==> src/rtl/mc_exe_ctrl_pkg.sv <==
// rtl/mc_exe_ctrl_pkg.sv - shared types and configuration defaults for the multi-cycle execution controller
//
// Purpose : register-file and exception-code types, result width, and the
//           per-unit latency / depth defaults used when instantiating
//           mc_exe_ctrl for the divider, FPU and multiplier.
// Ports   : none (package).
package mc_exe_ctrl_pkg;

  localparam int DataWidth          = 32;

  // Datapath latency defaults per execution unit.
  localparam int DivLatency         = 16;
  localparam int FpuLatency         = 4;
  localparam int MulLatency         = 3;

  // Controller defaults: in-flight plus buffered capacity, issue mode.
  localparam int McExeCtrlDepth     = 4;
  localparam int McExeCtrlPipelined = 1;

  typedef logic [4:0] RegFile_t;
  typedef logic [3:0] ExpCode_t;

  typedef enum logic [1:0] {
    EXE_CMD_DIV = 2'd0,
    EXE_CMD_FPU = 2'd1,
    EXE_CMD_MUL = 2'd2
  } exe_cmd_e;

endpackage

==> src/rtl/mc_exe_rbuf.sv <==
// rtl/mc_exe_rbuf.sv - DEPTH-entry result FIFO for the multi-cycle execution controller
//
// Purpose : holds completed datapath results until writeback is granted.
// Ports   : clk, reset_ (async active-low), clr_ (sync active-low empty),
//           push/push_data (enqueue), pop (dequeue head),
//           head (oldest entry), count (occupancy), empty.
// DEPTH must be a power of two so pointers wrap naturally modulo DEPTH.
module mc_exe_rbuf #(
  parameter int W     = 8,
  parameter int DEPTH = 4
) (
  input  logic                     clk,
  input  logic                     reset_,
  input  logic                     clr_,
  input  logic                     push,
  input  logic [W-1:0]             push_data,
  input  logic                     pop,
  output logic [W-1:0]             head,
  output logic [$clog2(DEPTH):0]   count,
  output logic                     empty
);

  localparam int PW = $clog2(DEPTH);

  logic [W-1:0]  r_mem [DEPTH];
  logic [PW-1:0] r_wp;
  logic [PW-1:0] r_rp;
  logic [PW:0]   r_cnt;

  always_ff @(posedge clk or negedge reset_) begin
    if (!reset_) begin
      r_wp  <= '0;
      r_rp  <= '0;
      r_cnt <= '0;
    end else if (!clr_) begin
      r_wp  <= '0;
      r_rp  <= '0;
      r_cnt <= '0;
    end else begin
      if (push) r_wp <= r_wp + 1'b1;
      if (pop)  r_rp <= r_rp + 1'b1;
      case ({push, pop})
        2'b10:   r_cnt <= r_cnt + 1'b1;
        2'b01:   r_cnt <= r_cnt - 1'b1;
        default: r_cnt <= r_cnt;
      endcase
    end
  end

  always_ff @(posedge clk) begin
    if (push) r_mem[r_wp] <= push_data;
  end

  assign head  = r_mem[r_rp];
  assign count = r_cnt;
  assign empty = (r_cnt == '0);

  a_no_overflow: assert property (@(posedge clk) disable iff (!reset_)
    !(push && !pop && (r_cnt == (PW+1)'(DEPTH))));

  a_no_underflow: assert property (@(posedge clk) disable iff (!reset_)
    !(pop && (r_cnt == '0)));

endmodule

==> src/rtl/mc_exe_ctrl.sv <==
// rtl/mc_exe_ctrl.sv - issue/latency tracking and writeback arbitration for fixed-latency execution units
//
// Purpose : accepts issues, launches the external datapath, tracks each op
//           through a LATENCY-stage valid/rd shift register, captures results
//           (bypass or result FIFO) and requests writeback with a one-cycle
//           early destination prediction.
// Ports   : clk, reset_ (async active-low), flush_ (kill all ops),
//           issue_/rd (issue request), busy_/exe_start_ (issue handshake,
//           datapath launch), res/res_exp_/res_exp_code (datapath result),
//           wb_req_/pred_wb_rd/wb_ack_ (writeback arbitration),
//           wb_e_/wb_rd/wb_data/wb_exp_/wb_exp_code (registered writeback),
//           stall_cnt (writeback stall counter).
// Option  : MC_EXE_CTRL_STALL_CNT_EN enables the saturating stall counter;
//           without it stall_cnt is tied to zero.
module mc_exe_ctrl
  import mc_exe_ctrl_pkg::*;
#(
  parameter int DATA      = DataWidth,
  parameter int LATENCY   = 8,
  parameter int DEPTH     = McExeCtrlDepth,
  parameter int PIPELINED = McExeCtrlPipelined
) (
  input  logic            clk,
  input  logic            reset_,
  input  logic            flush_,
  input  logic            issue_,
  input  RegFile_t        rd,
  output logic            busy_,
  output logic            exe_start_,
  input  logic [DATA-1:0] res,
  input  logic            res_exp_,
  input  ExpCode_t        res_exp_code,
  output logic            wb_req_,
  output RegFile_t        pred_wb_rd,
  input  logic            wb_ack_,
  output logic            wb_e_,
  output RegFile_t        wb_rd,
  output logic [DATA-1:0] wb_data,
  output logic            wb_exp_,
  output ExpCode_t        wb_exp_code,
  output logic [31:0]     stall_cnt
);

  localparam int EW = $bits(RegFile_t) + 1 + $bits(ExpCode_t) + DATA;
  localparam int CW = $clog2(DEPTH) + 1;
  localparam int OW = $clog2(LATENCY + DEPTH + 1);

  // Stage i holds the op issued i+1 cycles ago; the last stage lines up
  // with the cycle in which the datapath presents its result.
  logic [LATENCY-1:0] r_stg_vld;
  RegFile_t           r_stg_rd [LATENCY];

  logic          w_accept;
  logic          w_iter_hold;
  logic [OW-1:0] w_occ;
  logic          w_arr;
  logic [EW-1:0] w_arr_entry;
  logic [EW-1:0] w_buf_head;
  logic [CW-1:0] w_buf_cnt;
  logic          w_buf_empty;
  logic [EW-1:0] w_src_entry;
  logic          w_src_vld;
  RegFile_t      w_src_rd;
  logic          w_src_exp_;
  ExpCode_t      w_src_code;
  logic [DATA-1:0] w_src_data;
  logic          w_consume;
  logic          w_push;
  logic          w_pop;

  // Occupancy counts in-flight stages and buffered results together so the
  // buffer can never be asked to hold more than DEPTH entries.
  always_comb begin
    w_occ = OW'(w_buf_cnt);
    for (int i = 0; i < LATENCY; i++) begin
      w_occ = w_occ + OW'(r_stg_vld[i]);
    end
  end

  assign w_iter_hold = (PIPELINED == 0) && (|r_stg_vld);
  // Only registered state (and reset) feeds busy_, keeping issue_ off this path.
  assign busy_       = reset_ && !((w_occ >= OW'(DEPTH)) || w_iter_hold);
  assign w_accept    = !issue_ && busy_ && flush_;
  assign exe_start_  = !w_accept;

  always_ff @(posedge clk or negedge reset_) begin
    if (!reset_) begin
      r_stg_vld <= '0;
    end else if (!flush_) begin
      r_stg_vld <= '0;
    end else begin
      r_stg_vld[0] <= w_accept;
      for (int i = 1; i < LATENCY; i++) begin
        r_stg_vld[i] <= r_stg_vld[i-1];
      end
    end
  end

  always_ff @(posedge clk) begin
    r_stg_rd[0] <= rd;
    for (int i = 1; i < LATENCY; i++) begin
      r_stg_rd[i] <= r_stg_rd[i-1];
    end
  end

  assign w_arr       = r_stg_vld[LATENCY-1];
  assign w_arr_entry = {r_stg_rd[LATENCY-1], res_exp_, res_exp_code, res};

  // Older buffered results always go first; the arriving result may only
  // bypass the buffer when the buffer is empty, which preserves FIFO order.
  assign w_src_vld   = !w_buf_empty || w_arr;
  assign w_src_entry = w_buf_empty ? w_arr_entry : w_buf_head;
  assign {w_src_rd, w_src_exp_, w_src_code, w_src_data} = w_src_entry;

  assign wb_req_    = !(w_src_vld && flush_);
  assign pred_wb_rd = w_src_rd;
  assign w_consume  = !wb_req_ && !wb_ack_;
  assign w_pop      = w_consume && !w_buf_empty;
  assign w_push     = w_arr && flush_ && !(w_consume && w_buf_empty);

  mc_exe_rbuf #(
    .W     (EW),
    .DEPTH (DEPTH)
  ) u_rbuf (
    .clk       (clk),
    .reset_    (reset_),
    .clr_      (flush_),
    .push      (w_push),
    .push_data (w_arr_entry),
    .pop       (w_pop),
    .head      (w_buf_head),
    .count     (w_buf_cnt),
    .empty     (w_buf_empty)
  );

  always_ff @(posedge clk or negedge reset_) begin
    if (!reset_) begin
      wb_e_       <= 1'b1;
      wb_exp_     <= 1'b1;
      wb_rd       <= '0;
      wb_data     <= '0;
      wb_exp_code <= '0;
    end else begin
      wb_e_ <= !w_consume;
      if (w_consume) begin
        wb_rd       <= w_src_rd;
        wb_data     <= w_src_data;
        wb_exp_     <= w_src_exp_;
        wb_exp_code <= w_src_code;
      end
    end
  end

`ifdef MC_EXE_CTRL_STALL_CNT_EN
  logic [31:0] r_stall_cnt;

  always_ff @(posedge clk or negedge reset_) begin
    if (!reset_) begin
      r_stall_cnt <= '0;
    end else if (!flush_) begin
      r_stall_cnt <= '0;
    end else if (!wb_req_ && wb_ack_ && (r_stall_cnt != '1)) begin
      r_stall_cnt <= r_stall_cnt + 32'd1;
    end
  end

  assign stall_cnt = r_stall_cnt;
`else
  assign stall_cnt = '0;
`endif

  a_no_dropped_issue: assert property (@(posedge clk) disable iff (!reset_)
    !(!issue_ && !busy_ && flush_));

endmodule

==> config.mk <==
export PLATFORM = asap7
export DESIGN_NAME = mc_exe_ctrl
export DESIGN_NICKNAME = d
export VERILOG_FILES = /design/src/rtl/mc_exe_ctrl_pkg.sv /design/src/rtl/mc_exe_rbuf.sv /design/src/rtl/mc_exe_ctrl.sv
export SDC_FILE = /design/constraint.sdc
export NUM_CORES = 1
export LEC_CHECK = 0
export BUFFER_PORTS_ARGS = -buffer_cell BUFx2_ASAP7_75t_R
export CAP_MARGIN = 20
export CORE_MARGIN = 1
export CORE_UTILIZATION = 53
export CORNER = BC
export CTS_BUF_LIST = BUFx2_ASAP7_75t_R BUFx4_ASAP7_75t_R BUFx8_ASAP7_75t_R
export CTS_CLUSTER_SIZE = 10
export DETAILED_ROUTE_END_ITERATION = 8
export GPL_TIMING_DRIVEN = 0
export PLACE_DENSITY = 0.86
export SLEW_MARGIN = 20
export SYNTH_ARGS = -nofsm -noshare
export SYNTH_HDL_FRONTEND = slang
export SYNTH_SLANG_ARGS = --single-unit
==> constraint.sdc <==
# times in ps, capacitances in fF
create_clock -name clk -period 300 [get_ports clk]
set_clock_uncertainty 20 [all_clocks]
set_input_delay 45 -clock clk [delete_from_list [all_inputs] [get_ports clk]]
set_output_delay 45 -clock clk [all_outputs]
set_load 2 [all_outputs]
==> metrics.md, run 1 <==
| Metric | Value |
|---|---|
| Max incr delay on CP | roughly 50 ps |
| Die height | about 20 um |
| Sequential area share after synthesis | between 40% and 50% |
| Root buf cell | BUFx4 |
| Nets@finish | around 1,800 |
| Number of port buffers | between 90 and 100 |
| Unrepaired setup endpoints after global routing | true |
| Worst skew pair latency | slightly below 80 ps |
| Row count | 66 |
| Mean Syn Cell Area | between 0.1 and 0.15 sq um |
| Area Growth Syn to Fin | 22.34% |
| # diodes | 0 |
| Final Cycle Share | 139.6% |
| Netlist cell types | 35 |
| Fillers | about 1,500 |
| Area share of the leading cell type in the synthesized netlist | 35.21% |
| Minimum clock period | 418.7 ps |
| Pwr dens | around 14,000 nW/um^2 |
| Status | finished with violations |
| Synthesized flop and latch total | approximately 270 |
| CP Launch Type | flip-flop |
| CTS tree | built |
| Layout Cells excl Fill | approximately 1,900 |
| Num Clock Sinks | 266 |
| Initial core utilization | around 54% |
| Setup-failing EPs final | 8 |
| CP Data Arrival Time | about 350 ps |
| Share of cells above drive strength 1 | 38.58% |
| Slew Viols, Final | 0 |
| Max cap viols | 0 |
| Grt ovf | 0 |
| Worst Max-Slew Pin Slew | roughly 170 ps |
| Type of the tightest min-delay check | in -> async |
| Crit path kind | reg -> out |
| DRC viols | 0 |
| Syn Inst Count | ~1,300 |
| Crit Path Max Fanout | 3 |
| DR WL M4 | just under 600 um |
| Final Wtd Congestion | 0.5757 |
| TritonCTS buffer count | 31 |
| Maximum clock rate | around 2400 MHz |
| Post-DRT Antenna Nets | 0 |
| Crit path required time | between 200 and 250 ps |
| Setup ws final | -118.7 ps |
| Failing checks | negative setup slack |
| Vias/cell | around 7.1 |
| Core area | approximately 320 sq um |
| Slew headroom | 48.19% |
| M3 routed wirelength | 2000 um |
| Slowest-stage cell, CP | DFFASRHQNx1 |
| Die area | approximately 400 sq um |
| Post-Route WL | between 3000 and 4000 um |
| Mapped Area | 172.3 sq um |
| Initial DRT Pass Iterations | 4 |
| Gr usage total | between 10% and 20% |
| Top post-synthesis cells by area | DFFHQNx1 35%, DFFASRHQNx1 13%, AO21x1 7.5% |
| CP endpoint kind | output port |
| Chain of cells forming the critical path | FAx1, INVx1, FAx1, INVx1, FAx1, INVx1, MAJx2, OA211x2, NAND3x2, BUFx3 |
| Most frequent cells in the layout | 374 x BUFx2, 208 x DFFHQNx1, 177 x INVx1 |
| Hold Violations, Final | 0 |
| Placed Cells | between 1,500 and 2,000 |
| Wire length per cell | roughly 2.2 um |
| P_leak | roughly 140 nW |
| Worst path bufs/invs | 4 |
| Clk slew on worst S/H paths | ~13 ps |
| Die X | between 20 and 25 um |
| Vias | 13,083 |
| CP top delay family | adder cells |
| Synth warn | 1 |
| Drt initial violations | between 200 and 300 |
| Global-route wire length before repair | approximately 6200 um |
| Num ports | 130 |
| Vias in the first global route | around 12,000 |
| Commonest non-fill, non-tap cell in the layout | BUFx2 |
| CTS Buffer Depth | 3 |
| Worst VDD drop | roughly 4200 uV |
| Largest area contributor in the synthesized netlist | DFFHQNx1 |
| Detailed Place HPWL | about 2500 um |
| Depth of the CTS H-tree | 1 |
| WL M2 | approximately 1300 um |
| Largest net degree at the start of global routing | 35 |
| Total power | around 2.8 mW |
[timing repair]
action,4_1_cts,5_1_grt
cloned,1,0
setup buffers,21,2
resized for setup,38,8
hold buffers,187,5
endpoints found under the setup margin,9,9
pin swaps,14,8
hold endpoints to repair,219,6
[cells in the mapped netlist (all sizes together)]
cell type / n
AND2: 9
AND3: 52
AND4: 2
AO21: 158
AO22: 42
AOI21: 85
BUF: 136
DFFASRHQN: 58
DFFHQN: 208
FA: 3
INV: 179
MAJ: 2
NAND2: 95
NAND3: 2
NOR2: 46
NOR3: 1
OA21: 57
OA211: 89
OAI21: 4
OR3: 48
OR4: 1
TIEHI: 1
TIELO: 1
XNOR2: 1
[state kept, by name, indices dropped and copies added (netlist names)]
| register | flops |
|---|---|
| u_rbuf.r_mem | 168 |
| r_stg_rd | 40 |
| wb_data | 32 |
| r_stg_vld | 8 |
| wb_rd | 5 |
| wb_exp_code | 4 |
| u_rbuf.count | 3 |
| u_rbuf.r_rp | 2 |
| u_rbuf.r_wp | 2 |
| wb_e_ | 1 |
| wb_exp_ | 1 |
[power by group]
| part | switching [mW] | internal [mW] | leakage (nW) |
|---|---|---|---|
| clock | 0.466 | 0.559 | 5.69 |
| combinational | 0.180 | 0.214 | 96.7 |
| sequential | 0.0494 | 1.38 | 35.7 |
[metal layers]
layer	global-route usage (%)	part of all wire, %	up-vias
M4	3.715	15	134
M1	-	-	4964
M6	0	0	0
M7	0	0	-
M5	2.165	2.7	0
M2	26.07	32	6909
M3	25.36	50	1076
[cells by family after synthesis]
family	after synthesis	synth area share (%)
other	2	0.05078
flip-flops	266	47.97
buffers and inverters	315	11.28
XOR/XNOR	1	0.09309
AO/OA/AOI/OAI	435	26.73
adder cells (fa/ha/maj)	5	0.5078
AND/OR/NAND/NOR	256	13.36
[per-stage QoR]
stage	hold WS (ps)	TNS, ps	util [%]	cell area (sq um)	setup WS, ps
after floorplan	-0.7917	-34.07	-	176.3	-22.65
after global placement	8.254	-84.85	58.44	187.3	-45.34
after detailed placement	8.385	-94.59	58.44	187.3	-48.65
after CTS	0.3918	-273.7	65.67	210.4	-114.5
after global routing	0.2675	-327.2	65.77	210.8	-131.1
final	0.6582	-259.0	65.77	210.8	-118.7
[worst min-delay path, cell delays in order]
cell	delay, ps
BUFx2	10
BUFx2	11
BUFx2	11
BUFx2	16
BUFx2	24
[final timing paths]
check,startpoint,to,slack (ps),cells after the start
max in group asynchronous,reset_,wb_data[3]$_DFFE_PN0P_,195,5
worst min-delay path,reset_,wb_data[17]$_DFFE_PN0P_,0.7,5
min in group clk,res[19],u_rbuf.r_mem[1][19]$_DFFE_PP_,3,5
worst max register to register,r_stg_vld[0]$_DFF_PN0_,r_stg_vld[0]$_DFF_PN0_,-2,9
worst max-delay path,r_stg_vld[0]$_DFF_PN0_,exe_start_,-119,10
worst min register to register,r_stg_rd[1][10]$_DFF_P_,r_stg_rd[1][15]$_DFF_P_,6,1
[area by class of cell]
| cell class | instances | area [sq um] | share of cell area [%] |
|---|---|---|---|
| clock inverter | 3 | 0.1750 | 0.08301 |
| sequential | 266 | 82.64 | 39.21 |
| tap | 132 | 3.849 | 1.826 |
| clock buffer | 49 | 6.809 | 3.230 |
| timing repair buffer | 313 | 23.85 | 11.32 |
| multi-input combinational | 697 | 70.36 | 33.38 |
| tie | 90 | 3.937 | 1.868 |
| inverter | 179 | 7.873 | 3.735 |
| buffer | 124 | 11.27 | 5.347 |
(Power assumes the default switching activity.)
==> run 2, diff against run 1 <==
CELL_PAD_IN_SITES_DETAIL_PLACEMENT = 0   (was unset)
CELL_PAD_IN_SITES_GLOBAL_PLACEMENT = 2   (was unset)
CORE_UTILIZATION = 37   (was 53)
PLACE_DENSITY = 0.89   (was 0.86)
clock period = 360 ps   (was 300 ps; I/O delays follow)
==> metrics.md, run 2 (synthesized netlist as in run 1, its figures left out) <==
| Metric | Value |
|---|---|
| Status | finished with violations |
| Failing checks | negative setup slack |
| Num ports | 130 |
| Die X | approximately 24 um |
| Gr usage total | about 8.5% |
| Wire length per cell | between 2 and 2.5 um |
| Placed Cells | 1,623 |
| Post-DRT Antenna Nets | 0 |
| Die height | around 24 um |
| CTS tree | built |
| Total power | between 2 and 2.5 mW |
| Chain of cells forming the critical path | FAx1, INVx1, FAx1, INVx1, FAx1, INVx1, MAJx2, OA211x2, NAND3x1, BUFx3 |
| CP Launch Point | r_stg_vld[1]$_DFF_PN0_ |
| Grt ovf | 0 |
| Clock power frac | approximately 40% |
| # diodes | 0 |
| Crit Path Max Fanout | 3 |
| Max FFs per register | roughly 170 |
| Minimum clock period | between 400 and 500 ps |
| Largest regs | u_rbuf.r_mem (168), r_stg_rd (40), wb_data (32) |
| Vias in the first global route | 10,983 |
| Unrepaired setup endpoints after global routing | true |
| Worst skew pair latency | between 60 and 70 ps |
| Maximum clock rate | 2444 MHz |
| Root buf cell | BUFx8 |
| Layout Cells excl Fill | 1,745 |
| Crit path kind | reg -> out |
| CTS Buffer Depth | 3 |
| Die area | approximately 560 sq um |
| Most frequent cells in the layout | 264 x BUFx2, 208 x DFFHQNx1, 177 x INVx1 |
| Hold Violations, Final | 0 |
| Slew headroom | 31.55% |
| Initial DRT Pass Iterations | 4 |
| Gate power share | a little under an eighth |
| Pre-CTS WS | about 0.26 ps |
| Detailed Place HPWL | 2753 um |
| Initial core utilization | 37.49% |
| Commonest non-fill, non-tap cell in the layout | BUFx2 |
| Fillers | 2,333 |
| P_leak | ~130 nW |
| Clk slew on worst S/H paths | 12 ps |
| Max incr delay on CP | 49 ps |
| Sequential power share | slightly below 50% |
| Reg2reg start | r_stg_vld[1]$_DFF_PN0_ |
| Vias | 12,135 |
| Max cap viols | 0 |
| CP Data Arrival Time | between 300 and 400 ps |
| TritonCTS buffer count | 34 |
| Core area | roughly 460 sq um |
| Drt initial violations | 215 |
| Global-route wire length before repair | 6005 um |
| Largest net degree at the start of global routing | 60 |
| Depth of the CTS H-tree | 2 |
| Num Clock Sinks | around 270 |
| Number of port buffers | 97 |
| Final core utilization | between 40% and 50% |
| Area Growth Syn to Fin | 16.58% |
| Worst VDD drop | 4602 uV |
| Area of the multi-input gates | about 70 sq um |
| DRC viols | 0 |
| Final Wtd Congestion | approximately 0.55 |
| Nets@finish | approximately 1,600 |
| CP Launch Type | flip-flop |
| P_sw | 583.8 uW |
| CP endpoint kind | output port |
| Post-Route WL | around 4000 um |
| Placement Cell Area | ~190 sq um |
| Finished layout cell area | 200.8 sq um |
| Final Cycle Share | 113.7% |
| Setup ws final | -49.16 ps |
| Crit path required time | between 200 and 300 ps |
| Vias/cell | between 6 and 7 |
| Final hold slack | around 3.5 ps |
| Worst Max-Slew Pin Slew | 219.0 ps |
| Share of cells above drive strength 1 | 33.27% |
| Most flops, register | u_rbuf.r_mem |
| Pwr dens | 12,190 nW/um^2 |
| FF/Latch Area | about 83 sq um |
| Setup TNS | -87.60 ps |
| Setup-failing EPs final | 2 |
| Type of the tightest min-delay check | in -> reg |
| Worst Hold Launch | res[3] |
| Cell Int Power | ~1.9 mW |
| Row count | 79 |
| Slew Viols, Final | 0 |
| Switching Share | a little under a quarter |
| Slowest-stage cell, CP | DFFASRHQNx1 |
[run 2: changes by cell type in the layout (fill, tap and decap cells not counted), sizes merged]
| cell | before | now |
|---|---|---|
| BUF | 486 | 352 |
[run 2: worst max-delay path, delay by kind of cell, from the launching register on]
kind | cells | cell delay, ps
buffers and inverters | 4 | 52
DFF | 1 | 49
and+or+nand+nor | 1 | 13
adders and majority gates | 4 | 132
AOI/OAI and AO/OA | 1 | 26
[run 2: layout make-up]
class / count / area share [%]
repair buffers: 160 / 5.844
tie cells: 90 / 1.960
plain buffers: 135 / 5.735
clock inverters: 3 / 0.08711
flip-flops and latches: 266 / 41.15
well taps: 158 / 2.294
multi-input cells: 697 / 34.91
inverters: 179 / 3.920
clock buffers: 57 / 4.102
[run 2: layer usage]
metal	up-vias	routed length, um	global-route usage [%]
M1	4691	-	-
M4	126	333	2.433
M7	-	0	0
M3	635	1917	17.23
M2	6681	1624	20.06
M5	2	122	1.990
M6	0	1	0
[run 2: power groups by stage]
| stage | clock (mW) | sequential, mW | combinational (mW) |
|---|---|---|---|
| after CTS | 0.980 | 1.19 | 0.295 |
| after detailed placement | 0 | 1.22 | 0.279 |
| final | 0.967 | 1.19 | 0.292 |
| after floorplan | 0 | 1.22 | 0.189 |
| after global placement | 0 | 1.22 | 0.277 |
| after global routing | 1.02 | 1.19 | 0.310 |
[run 2: final timing paths]
check	end	slack [ps]	depth (start not counted)
min in group asynchronous	wb_rd[2]$_DFFE_PN0P_	17	1
worst min-delay path	u_rbuf.r_mem[1][3]$_DFFE_PP_	4	3
worst max register to register	r_stg_vld[0]$_DFF_PN0_	54	10
worst max-delay path	exe_start_	-49	10
max in group asynchronous	wb_e_$_DFF_PN1_	227	1
worst min register to register	r_stg_rd[1][0]$_DFF_P_	7	1
[run 2: what timing repair did]
action	CTS	global route
endpoints found under the hold margin	155	2
pin swaps	5	3
setup buffers	2	2
hold buffers	58	1
resized for setup	2	1
endpoints found under the setup margin	4	3
